<file path="src/rtl/ramp_sample_framer.sv">
// Cuts the ADC stream into one fixed-length, ramp-aligned frame per ramp_start; FRAMER_HEADER_EN adds a frame_ctr header word.
// Latency: one clk from an accepted sample (or from entering capture, for the header) to out_valid.
// Backpressure: none; consumers must take every out_valid word, and a ramp restart mid-frame raises sticky overrun.
`timescale 1ns/1ps
module ramp_sample_framer #(
    parameter int ADC_W         = 12,
    parameter int OUT_W         = 16,
    parameter int SAMPLES       = 1024,
    parameter int SETTLE_CYCLES = 64,
    parameter int CTR_W         = 16
) (
    input  logic              clk,
    input  logic              srst_n,
    input  logic              active,
    input  logic              ramp_start,
    input  logic              adc_valid,
    input  logic [ADC_W-1:0]  adc_data,
    input  logic              clr_overrun,
    output logic              out_valid,
    output logic [OUT_W-1:0]  out_data,
    output logic              out_first,
    output logic              out_last,
    output logic              out_hdr,
    output logic [CTR_W-1:0]  frame_ctr,
    output logic              overrun,
    output logic              busy
);

    localparam int SMP_W = $clog2(SAMPLES);
    localparam int SET_W = (SETTLE_CYCLES > 1) ? $clog2(SETTLE_CYCLES + 1) : 1;

    typedef enum logic [1:0] {
        ST_IDLE,
        ST_SETTLE,
        ST_CAPTURE
    } state_t;

    state_t             state_q, state_d;
    logic [SMP_W-1:0]   smp_cnt_q, smp_cnt_d;
    logic [SET_W-1:0]   settle_cnt_q, settle_cnt_d;
    logic               out_valid_q, out_valid_d;
    logic [OUT_W-1:0]   out_data_q, out_data_d;
    logic               out_first_q, out_first_d;
    logic               out_last_q, out_last_d;
    logic               out_hdr_q, out_hdr_d;
    logic [CTR_W-1:0]   frame_ctr_q, frame_ctr_d;
    logic               overrun_q, overrun_d;
    logic               start_frame;
    logic               enter_capture;
    logic [OUT_W-1:0]   sample_ext;

    always_comb begin
        sample_ext              = {OUT_W{adc_data[ADC_W-1]}};
        sample_ext[ADC_W-1:0]   = adc_data;
    end

`ifdef FRAMER_HEADER_EN
    localparam int HDR_W = (OUT_W < CTR_W) ? OUT_W : CTR_W;
    logic [OUT_W-1:0]   hdr_word;

    always_comb begin
        hdr_word              = '0;
        hdr_word[HDR_W-1:0]   = frame_ctr_q[HDR_W-1:0];
    end
`endif

    always_comb begin
        state_d       = state_q;
        smp_cnt_d     = smp_cnt_q;
        settle_cnt_d  = settle_cnt_q;
        out_valid_d   = 1'b0;
        out_data_d    = out_data_q;
        out_first_d   = 1'b0;
        out_last_d    = 1'b0;
        out_hdr_d     = 1'b0;
        frame_ctr_d   = frame_ctr_q;
        overrun_d     = clr_overrun ? 1'b0 : overrun_q;
        start_frame   = 1'b0;
        enter_capture = 1'b0;

        case (state_q)
            ST_IDLE: begin
                if (ramp_start && active) begin
                    start_frame = 1'b1;
                end
            end
            ST_SETTLE, ST_CAPTURE: begin
                // Deactivation outranks a restart: a dying ramp never counts as an overrun.
                if (!active) begin
                    state_d   = ST_IDLE;
                    smp_cnt_d = '0;
                end else if (ramp_start) begin
                    overrun_d   = 1'b1;
                    start_frame = 1'b1;
                end else if (state_q == ST_SETTLE) begin
                    if (settle_cnt_q == SET_W'(1)) begin
                        enter_capture = 1'b1;
                    end else begin
                        settle_cnt_d = settle_cnt_q - SET_W'(1);
                    end
                end else if (adc_valid) begin
                    out_valid_d = 1'b1;
                    out_data_d  = sample_ext;
`ifdef FRAMER_HEADER_EN
                    out_first_d = 1'b0;
`else
                    out_first_d = (smp_cnt_q == '0);
`endif
                    if (smp_cnt_q == SMP_W'(SAMPLES - 1)) begin
                        out_last_d  = 1'b1;
                        state_d     = ST_IDLE;
                        smp_cnt_d   = '0;
                        frame_ctr_d = frame_ctr_q + CTR_W'(1);
                    end else begin
                        smp_cnt_d = smp_cnt_q + SMP_W'(1);
                    end
                end
            end
            default: begin
                state_d = ST_IDLE;
            end
        endcase

        if (start_frame) begin
            smp_cnt_d    = '0;
            settle_cnt_d = SET_W'(SETTLE_CYCLES);
            if (SETTLE_CYCLES == 0) begin
                enter_capture = 1'b1;
            end else begin
                state_d = ST_SETTLE;
            end
        end

        if (enter_capture) begin
            state_d = ST_CAPTURE;
`ifdef FRAMER_HEADER_EN
            // Header is registered on the entry edge, so samples can only land from the next edge on.
            out_valid_d = 1'b1;
            out_hdr_d   = 1'b1;
            out_first_d = 1'b1;
            out_data_d  = hdr_word;
`endif
        end
    end

    always_ff @(posedge clk) begin
        if (!srst_n) begin
            state_q      <= ST_IDLE;
            smp_cnt_q    <= '0;
            settle_cnt_q <= '0;
            out_valid_q  <= 1'b0;
            out_data_q   <= '0;
            out_first_q  <= 1'b0;
            out_last_q   <= 1'b0;
            out_hdr_q    <= 1'b0;
            frame_ctr_q  <= '0;
            overrun_q    <= 1'b0;
        end else begin
            state_q      <= state_d;
            smp_cnt_q    <= smp_cnt_d;
            settle_cnt_q <= settle_cnt_d;
            out_valid_q  <= out_valid_d;
            out_data_q   <= out_data_d;
            out_first_q  <= out_first_d;
            out_last_q   <= out_last_d;
            out_hdr_q    <= out_hdr_d;
            frame_ctr_q  <= frame_ctr_d;
            overrun_q    <= overrun_d;
        end
    end

    assign out_valid = out_valid_q;
    assign out_data  = out_data_q;
    assign out_first = out_first_q;
    assign out_last  = out_last_q;
    assign out_hdr   = out_hdr_q;
    assign frame_ctr = frame_ctr_q;
    assign overrun   = overrun_q;
    assign busy      = (state_q != ST_IDLE);

endmodule

</file>
<file path="config.mk">
export PLATFORM = asap7
export DESIGN_NAME = ramp_sample_framer
export DESIGN_NICKNAME = d
export VERILOG_FILES = /design/src/rtl/ramp_sample_framer.sv
export SDC_FILE = /design/constraint.sdc
export NUM_CORES = 1
export LEC_CHECK = 0
export ABC_AREA = 1
export BUFFER_PORTS_ARGS = -buffer_cell BUFx2_ASAP7_75t_R
export CAP_MARGIN = 20
export CORE_MARGIN = 1.2
export CORE_UTILIZATION = 50
export CORNER = BC
export CTS_CLUSTER_SIZE = 8
export DETAILED_ROUTE_END_ITERATION = 8
export PLACE_DENSITY = 0.74
export SLEW_MARGIN = 15
export SYNTH_ARGS = -nofsm -noshare
export SYNTH_HDL_FRONTEND = slang
export SYNTH_SLANG_ARGS = --single-unit
export TNS_END_PERCENT = 5
</file>
<file path="constraint.sdc">
# times in ps, capacitances in fF
create_clock -name clk -period 210 [get_ports clk]
set_input_delay 31.5 -clock clk [delete_from_list [all_inputs] [get_ports clk]]
set_output_delay 31.5 -clock clk [all_outputs]
set_load 1 [all_outputs]
</file>
After elaboration in Yosys (flattened, before gate mapping). Index checks and enable logic that the tools add are counted.

Word-level logic and storage cells: 93. Bits in registers: 51. Input port bits: 18. Output and inout bits: 38.

Mux-type cells: 34. Add/sub/neg operators: 3. Bitwise gates (word level): 7. Reductions and logical operators: 19. Eq/ne operators: 19.

Operators with widths (count): two-way mux 10 bit (5); two-way mux 7 bit (6); AND reduction 5 bit (5); != test 5 bit (second input constant) (4); adder 16 x 1 -> 16 bit (second input constant) (1); != test 4 bit (second input constant) (4); two-way mux 1 bit (14); two-way mux 2 bit (7); adder 10 x 1 -> 10 bit (second input constant) (1); equality test 10 bit (second input constant) (1); logical NOT 10 bit (1); != test 2 bit (second input constant) (4); nonzero test 2 bit (4); equality test 7 x 1 -> 1 bit (second input constant) (1); inverter 1 bit (7); subtractor 7 x 1 -> 7 bit (second input constant) (1); AND reduction 6 bit (1); OR reduction 2 bit (3); OR reduction 6 bit (1); OR reduction 5 bit (1); != test 2 x 1 -> 1 bit (second input constant) (2); case mux 2 bit (2 select lines) (1); AND reduction 4 bit (1); != test 3 bit (second input constant) (1); other kinds (5) (5).

Logic depth before layout (Yosys ltp). Gate-level depths: netlist of the first run.

Depth in word-level cells: 9. Depth in mapped cells: 9. Mapped depth without buffers: 9.

Worst setup path before layout of the first run. Ideal clock, no wire load.

Kind: register -> register. From: register state_q[0]. To: register frame_ctr_q[8] (netlist: frame_ctr[8]). Data arrival time: 169.1 ps. Clock period less this slack: 180.5 ps. Required time: 198.6 ps. Setup time: 11.4 ps. Setup slack: 29.5 ps. Stages on the path, launching flop included: 10. Path buffers: 1. Cells stage by stage: DFFHQNx1 INVx4 NOR2x2 NAND3x2 NOR3x2 BUFx12f NAND2x2 INVx1 NAND2x1 AOI21x1.

Word-level cells in the longest chain between the ends: 3. Elaborated cells between the ends (all ways): 5. Classes of those cells: 2 x eq/ne; 1 x bitwise; 2 x reduce/logical.

Ends and longest elaborated chain: start, declared (line 38) `state_t state_q, state_d;`; start signal, assigned (line 159) `state_q <= state_d;`; equality test 2 x 1 -> 1 bit / equality test 2 bit (equally long branches) (line 81, 95); OR reduction 2 bit / inverter 1 bit (equally long branches); AND reduction 6 bit (no line) *; end signal, assigned (line 167) `frame_ctr_q <= frame_ctr_d;`; end, declared (line 46) `logic [CTR_W-1:0] frame_ctr_q, frame_ctr_d;`.

Every way passes the cells marked *; elsewhere a longest branch is shown, timed or not. A chain may end at the register's enable or synchronous reset.

Final worst setup path of the first run.
From: register state_q[1]. To: register smp_cnt_q[6].

Word-level cells in the longest chain between the ends: 4. Elaborated cells between the ends (all ways): 8. Classes of those cells: 3 x eq/ne; 1 x mux; 4 x reduce/logical.

Ends and longest elaborated chain: equality test 2 x 1 -> 1 bit / equality test 2 bit (equally long branches) (line 81, 95); OR reduction 2 bit (line 81) `case (state_q)`; case mux 1 bit (2 select lines) (line 81); OR reduction 2 bit (no line); end signal, assigned (line 160) `smp_cnt_q <= smp_cnt_d;`; end, declared (line 39) `logic [SMP_W-1:0] smp_cnt_q, smp_cnt_d;`.

Parallel ways exist; a longest one is shown, timed or not.

==> qor.yml, run 1 <==
final_layout:
  final_nets: 409
  final_common_cell: "BUFx2"
  area_delta_synth_final_pct: 15.1
  drive_gt1_share_pct: 36.5
  fin_cells: 456
  fin_area_um2: 46.8
  fillers: 462
  diodes: 0
  final_cell_mix: "BUFx2 (59), INVx1 (57), DFFHQNx1 (51)"
flow_run:
  drv_cap: 0
timing:
  post-route-period-util_pct: 94.8
  setup_violations: 0
  worst_slew_pin_slew_ps: 75.4
  fin_setup_tns_ps: 0
  hold_viol: 0
  period_needed_ps: 199
  fmax_ghz: 5.02
  maxSlewViolCount: 0
  rsz0062_at_grt: "false"
  skew_ps: 4.92
  fin_ws_ps: 10.9
  max-slew-margin-rel_pct: 76.4
setup_path:
  slowest_stage: "DFFHQNx1"
  worstSetupPathType: "reg -> reg"
  r2r_setup_slack_ps: 11
  cp_slowest_stage_delay_ps: 63
  crit_cells: 8
  cp-start-kind: "register"
  worstPathMaxFanout: 9
  r2r_cells: 8
  arrival_ps: 232
  required_ps: 243
  end_kind: "register"
  path_cells: "INVx1, NAND2x1, AO21x2, NOR2x2, NAND2x2, OAI21x1, NAND2x1, NOR2x1"
  path_delay_family: "simple AND/OR/NAND/NOR gates"
  critPathBufInv: 1
  crit_top_cell: "NAND2x1"
logic_synthesis:
  syn-cell-area_um2: 40.7
  ys_types: 29
  syn_area_per_cell_um2: 0.121
  synth_top_cell_by_area: "DFFHQNx1"
  ys_seq_elements: 51
  yosysWarnings: 1
  synthCells: 337
  synth_top_cells_by_area: "DFFHQNx1 (37%), OA21x2 (8.8%), NOR2x1 (8.4%)"
  synthArstFlopShare_pct: 0
  synth-seq-area-share_pct: 36.6
  syn-num-nets: 355
  synth_top_area_share_pct: 36.6
  ys.flop_type: "DFFHQNx1"
global_routing:
  grt_pass1_wl_mm: 1.15
  grt_pass1_vias: 2687
  grt_start_max_net_pins: 23
  track_usage_pct: 6.43
  overflow: 0
placement:
  dp.cells: 448
  place_hpwl_um: 530
  portBuffers: 54
  place_worst_setup_slack_ps: 8.71
  placed_area_um2: 45.8
  gp_congestion: 0.541
route:
  drt-wirelength-per-cell_um: 1.45
  routed-wl-m3_um: 294
  vias: 2711
  wl_m4_um: 46
  wl_m2_um: 286
  remaining_drc_errors: 0
  antenna_left: 0
  wl_um: 660
  dr.pass1.iters: 2
  dr.first_iter.drc_count: 96
  vias_per_cell: 5.95
pwr:
  p_comb_share_pct: 8.5
  sw_frac_of_total_pct: 23.1
  cellPowerDensity_nw_per_um2: 14200
  p_leak_nw: 29.2
  power_frac_seq_pct: 55.5
  peakVddDrop_v: 0.00420
  p_switching_mw: 0.154
  p_int_mw: 0.512
  clockPowerShare_pct: 36.0
clock_network:
  htreeDepth: 2
  clock_latency_ps: 43
  clkTransAtPathRegs_ps: 32
  clock_path_buffers: 2
  postCtsSetupBuffers: 0
  cts.sinks: 51
  clockRootBuffer: "BUFx2"
  cts_made_buffers: 5
  cts_tree: "built"
  postCtsHoldBufs: 0
  ctsResizeCount: 0
hold_path:
  hp-class: "in -> reg"
  hold_depth: 2
floorplanning:
  rows: 32
  die_x_um: 11.4
  fp.coreArea_um2: 77.4
  initial_core_util_pct: 52.5
  die-area_um2: 130
  fp.dieH_um: 11.4
  ios: 56
status:
  status: "finished, final reports clean"
-- sequential cells by signal, indices dropped and copies added (netlist names) --
register and count:
frame_ctr 16, out_data 12, smp_cnt_q 10, settle_cnt_q 7, state_q 2, out_first 1, out_last 1, out_valid 1
overrun 1
-- kinds of logic after synthesis --
logic type	synth area share (%)
flip-flops	36.6
XOR/XNOR	1.18
other	0.108
AND/OR/NAND/NOR	31.8
AO/OA/AOI/OAI	20.4
buffers and inverters	9.93
-- cell type report --
type | count | area (um2) | share of cell area (%)
flip-flops and latches | 51 | 14.9 | 31.8
clock buffers | 8 | 1.04 | 2.21
multi-input cells | 210 | 21.7 | 46.4
repair buffers | 59 | 4.37 | 9.35
well taps | 64 | 1.87 | 3.99
inverters | 63 | 2.90 | 6.20
tie cells | 1 | 0.0437 | 0.0935
-- routing by layer --
metal / vias up / GRT usage (%) / part of all wire [%]
M6: 0 / 0 / 0
M7: - / 0 / 0
M1: 1156 / - / -
M5: 0 / 2.66 / 5.0
M3: 97 / 12.0 / 45
M4: 35 / 1.85 / 7.0
M2: 1423 / 14.9 / 43
-- worst reg2reg max path, stage delays in order (launching register included) --
cell and delay, ps:
DFFHQNx1 63, INVx1 23, NAND2x1 13, AO21x2 23, NOR2x2 19, NAND2x2 19, OAI21x1 13, NAND2x1 9
NOR2x1 8
-- cells in the mapped netlist, drive strengths merged, types with 3 or more instances --
| cell | n |
|---|---|
| AND2 | 16 |
| AND3 | 15 |
| AND4 | 5 |
| AO21 | 11 |
| AOI21 | 19 |
| BUF | 12 |
| DFFHQN | 51 |
| INV | 63 |
| NAND2 | 37 |
| NAND3 | 4 |
| NOR2 | 43 |
| NOR3 | 4 |
| OA21 | 35 |
| OAI21 | 12 |
| XOR2 | 3 |
-- stage by stage --
step                      power, mW  util [%]  hold WS, ps
after floorplan               0.427         -         38.0
after global placement        0.440      59.1         40.2
after detailed placement      0.441      59.1         40.1
after CTS                     0.668      60.4         7.06
after global routing          0.681      60.4         7.14
final                         0.666      60.4         7.94
-- power by group through the flow --
stage | clock network, mW | logic (mW) | registers (mW)
after global routing | 0.252 | 0.0596 | 0.370
final | 0.240 | 0.0566 | 0.369
after CTS | 0.242 | 0.0569 | 0.369
after floorplan | 0 | 0.0439 | 0.383
after detailed placement | 0 | 0.0568 | 0.384
after global placement | 0 | 0.0564 | 0.384
-- worst paths after layout --
path                                    start             to
worst min register to register  frame_ctr[12]  frame_ctr[12]
worst max register to register     state_q[1]   smp_cnt_q[6]
worst max-delay path               state_q[1]   smp_cnt_q[6]
worst min-delay path                   srst_n     state_q[0]
Power figures use the tool's default switching activity.
==> inputs of run 2 (changes only) <==
- clock period: 210 -> 225 ps (I/O delays scaled with it)
==> run 2 against run 1 <==
Against the previous run:
- register-to-register slack improved by 10 ps
- flip-flop and latch count unchanged
- die area did not move
- first-iteration DRC count is 26% lower
- final cell count shrank 0.66%
- clock skew fell by 1.1 ps
- clock power about the same
- global-route usage fell by 0.24 points
- design area shrank 0.40%
- wire length decreased by 2.4%
- via count decreased by 3.2%
- critical path type unchanged
- critical endpoint is now frame_ctr[11]
- largest cell class unchanged
- largest power group unchanged
==> qor.yml, run 2 (synthesized netlist as in run 1, its figures left out) <==
pwr:
  p_int_mw: 0.492
  clockPowerShare_pct: 37.4
  power_mw: 0.633
  p_leak_nw: 28.9
  p_switching_mw: 0.141
  peakVddDrop_v: 0.00445
  power_frac_seq_pct: 54.4
  cellPowerDensity_nw_per_um2: 13600
  p_comb_share_pct: 8.2
  sw_frac_of_total_pct: 22.3
setup_path:
  r2r_setup_slack_ps: 21
  arrival_ps: 236
  end_kind: "register"
  cp_slowest_stage_delay_ps: 54
  slowest_stage: "DFFHQNx1"
  worstSetupPathType: "reg -> reg"
  path_delay_family: "simple AND/OR/NAND/NOR gates"
  r2r-start: "smp_cnt_q[4]"
  cp-start-kind: "register"
  timing.rr.end: "frame_ctr[11]"
  path_cells: "NOR2x1, NAND3x2, NOR3x2, NAND2x1, OAI21x1, AOI21x1"
  required_ps: 258
  r2r_cells: 6
  worstPathMaxFanout: 14
  critPathBufInv: 0
clock_network:
  clkTransAtPathRegs_ps: 34
  htreeDepth: 2
  clock_path_buffers: 2
  ctsResizeCount: 0
  postCtsSetupBuffers: 0
  cts.sinks: 51
  postCtsHoldBufs: 0
  cts_made_buffers: 5
  cts_tree: "built"
  clock_latency_ps: 42
  clockRootBuffer: "BUFx2"
route:
  remaining_drc_errors: 0
  dr.pass1.iters: 3
  vias: 2624
  vias_per_cell: 5.79
  wl_um: 644
  antenna_left: 0
  dr.first_iter.drc_count: 71
  drt-wirelength-per-cell_um: 1.42
final_layout:
  final_cell_mix: "BUFx2 (60), INVx1 (57), DFFHQNx1 (51)"
  seqCellArea_um2: 14.9
  final_nets: 406
  multiInputGateArea_um2: 21.7
  diodes: 0
  area_delta_synth_final_pct: 14.6
  final_common_cell: "BUFx2"
  fin_area_um2: 46.6
  fin_util_pct: 60.2
  fillers: 454
  drive_gt1_share_pct: 36.0
  largest_register_ff_count: 16
global_routing:
  grt_pass1_vias: 2582
  grt_pass1_wl_mm: 1.12
  grt_start_max_net_pins: 21
  track_usage_pct: 6.19
  overflow: 0
floorplanning:
  die_x_um: 11.4
  fp.dieH_um: 11.4
  die-area_um2: 130
  fp.coreArea_um2: 77.4
  rows: 32
  initial_core_util_pct: 52.5
  ios: 56
timing:
  post-route-period-util_pct: 90.5
  max-slew-margin-rel_pct: 75.8
  holdWs_ps: 12.4
  fmax_ghz: 4.91
  hold_viol: 0
  worst_slew_pin_slew_ps: 77.3
  setup_violations: 0
  maxSlewViolCount: 0
  skew_ps: 3.84
  fin_setup_tns_ps: 0
  rsz0062_at_grt: "false"
  period_needed_ps: 204
placement:
  place_hpwl_um: 523
  gp_congestion: 0.544
  placed_area_um2: 45.5
  portBuffers: 54
hold_path:
  hold_start: "adc_data[3]"
  hold_depth: 3
  hold_end: "out_data[3]"
  hp-class: "in -> reg"
flow_run:
  drv_cap: 0
status:
  status: "finished, final reports clean"
-- run 2: changes by cell type in the layout (fill, tap and decap cells not counted), sizes merged --
cell,delta
BUF,-3
-- run 2: layout make-up --
cell class	count	area share, %
Tie cell	1	0.0938
Sequential cell	51	31.9
Multi-Input combinational cell	210	46.6
Inverter	63	6.22
Tap cell	64	4.00
Timing Repair Buffer	56	8.82
Clock buffer	8	2.38
-- run 2: power groups by stage --
stage | Sequential [mW] | Combinational (mW) | Clock, mW
floorplan | 0.358 | 0.0410 | 0
global placement | 0.358 | 0.0519 | 0
detailed placement | 0.358 | 0.0523 | 0
CTS | 0.345 | 0.0523 | 0.241
global route | 0.345 | 0.0546 | 0.248
finish | 0.345 | 0.0519 | 0.237
-- run 2: stage by stage --
stage                     worst slack (ps)  cells
after floorplan                       44.5    337
after global placement                23.5    445
after detailed placement              19.5    445
after CTS                             21.0    453
after global routing                  9.80    453
final                                 21.4    453
-- run 2: worst min-delay path, delay by kind of cell --
family	cells	cell delay, ps
buf+inv	1	10
compound gates	2	26
-- run 2: how the worst max path moves through the flow --
stage / startpoint / cells after the start / to
detailed placement: smp_cnt_q[4] / 7 / frame_ctr[5]
floorplan: state_q[0] / 9 / frame_ctr[8]
global placement: smp_cnt_q[4] / 7 / frame_ctr[5]
finish: smp_cnt_q[4] / 6 / frame_ctr[11]
global route: smp_cnt_q[4] / 7 / frame_ctr[5]
CTS: smp_cnt_q[4] / 6 / frame_ctr[11]
-- run 2: metal layers --
| layer | vias to the layer above | routed length, um | global-route usage [%] |
|---|---|---|---|
| M1 | 1150 | - | - |
| M2 | 1325 | 279 | 14.6 |
| M3 | 112 | 284 | 11.2 |
| M4 | 37 | 47 | 2.03 |
| M5 | 0 | 33 | 2.44 |
| M6 | 0 | 0 | 0 |
| M7 | - | 0 | 0 |
==> inputs of run 3 (changes only) <==
- CORE_UTILIZATION: 50 -> 45
- PLACE_DENSITY: 0.74 -> 0.68
==> run 3 against run 2 <==
Against the previous run:
- fmax fell by 1.3%
- worst hold slack got worse by 1.0 ps
- sequential power barely moved
- clock skew rose by 0.81 ps
- combinational power barely moved
- non-clock buffer count did not move
- first-iteration DRC count rose by 17%
- sequential share of layout area fell by 0.33 points
- die area rose by 8.7%
- critical endpoint unchanged
- largest cell class unchanged
==> qor.yml, run 3 (synthesized netlist as in run 1, its figures left out) <==
setup_path:
  worstPathMaxFanout: 14
  required_ps: 258
  worstSetupPathType: "reg -> reg"
  arrival_ps: 239
  cp-start-kind: "register"
  end_kind: "register"
timing:
  fin_setup_tns_ps: 0
  worst_slew_pin_slew_ps: 81.0
  skew_ps: 4.64
  max-slew-margin-rel_pct: 74.7
  maxSlewViolCount: 0
  setup_violations: 0
  fmax_ghz: 4.85
  rsz0062_at_grt: "false"
  hold_viol: 0
  post-route-period-util_pct: 91.7
  period_needed_ps: 206
pwr:
  p_comb_share_pct: 7.5
  power_frac_seq_pct: 49.7
  clockPowerShare_pct: 42.8
  p_int_mw: 0.546
  p_switching_mw: 0.148
  peakVddDrop_v: 0.00607
  cellPowerDensity_nw_per_um2: 14800
  p_leak_nw: 29.3
  sw_frac_of_total_pct: 21.4
clock_network:
  cts_made_buffers: 5
  postCtsHoldBufs: 0
  clockRootBuffer: "BUFx2"
  htreeDepth: 2
  postCtsSetupBuffers: 0
  clock_path_buffers: 2
  cts_tree: "built"
  cts.sinks: 51
  clkTransAtPathRegs_ps: 37
  ctsResizeCount: 0
  clock_latency_ps: 43
global_routing:
  grt_pass1_wl_mm: 1.14
  grt_start_max_net_pins: 17
  track_usage_pct: 6.10
  grt_pass1_vias: 2692
  overflow: 0
floorplanning:
  fp.coreArea_um2: 86.8
  rows: 34
  initial_core_util_pct: 46.9
  ios: 56
  die-area_um2: 142
  die_x_um: 11.9
  fp.dieH_um: 11.9
hold_path:
  hp-class: "in -> reg"
final_layout:
  final_cell_mix: "BUFx2 (59), INVx1 (57), DFFHQNx1 (51)"
  diodes: 0
  final_common_cell: "BUFx2"
  fin_util_pct: 54.3
  largest_register_ff_count: 16
  area_delta_synth_final_pct: 15.8
  final_nets: 406
  drive_gt1_share_pct: 36.0
  fillers: 480
route:
  drt-wirelength-per-cell_um: 1.48
  vias_per_cell: 5.89
  dr.first_iter.drc_count: 83
  remaining_drc_errors: 0
  vias: 2691
  dr.pass1.iters: 3
  antenna_left: 0
  wl_um: 676
flow_run:
  drv_cap: 0
placement:
  gp_congestion: 0.532
  portBuffers: 54
  place_hpwl_um: 526
status:
  status: "finished, final reports clean"
## run 3: through the flow
step / hold WS, ps / worst slack, ps / area (um2) / cells / power (mW)
after CTS: 10.2 / 18.5 / 47.1 / 457 / 0.700
final: 11.4 / 18.8 / 47.1 / 457 / 0.695
after detailed placement: 39.8 / 17.9 / 45.6 / 449 / 0.411
after global routing: 7.69 / 7.91 / 47.1 / 457 / 0.710
after global placement: 40.3 / 22.6 / 45.6 / 449 / 0.410
after floorplan: 38.0 / 44.5 / 40.7 / 337 / 0.399
## run 3: power groups by stage
stage / sequential (mW) / clock [mW] / combinational [mW]
2_1_floorplan: 0.358 / 0 / 0.0410
3_3_place_gp: 0.358 / 0 / 0.0522
3_5_place_dp: 0.358 / 0 / 0.0524
4_1_cts: 0.345 / 0.302 / 0.0525
5_1_grt: 0.345 / 0.310 / 0.0550
6_report: 0.345 / 0.298 / 0.0521
## run 3: area by class of cell
type	instances	area, um2	share of cell area [%]
multi-input cells	210	21.7	46.1
flip-flops and latches	51	14.9	31.6
repair buffers	56	4.11	8.73
inverters	63	2.90	6.16
well taps	68	1.98	4.21
clock buffers	8	1.47	3.13
tie cells	1	0.0437	0.0929
## run 3: layer usage
metal	track usage [%]	up-vias	routed length (um)
M1	-	1150	-
M2	13.4	1406	284
M3	11.9	99	308
M4	2.16	36	51
M5	2.23	0	33
M6	0	0	0
M7	0	-	0
## run 3: critical path: stages, from the launching register on
cell	delay [ps]
DFFHQNx1	54
NOR2x1	28
NAND3x2	20
NOR3x2	34
NAND2x1	31
OAI21x1	12
AOI21x1	11
## run 3: path summary, 6_finish.rpt
check                                   start             to  slack [ps]  depth (start not counted)
worst max-delay path             smp_cnt_q[4]  frame_ctr[11]          19                          6
worst min register to register  frame_ctr[12]  frame_ctr[12]          41                          1
worst max register to register   smp_cnt_q[4]  frame_ctr[11]          19                          6
worst min-delay path              adc_data[4]    out_data[4]          11                          3
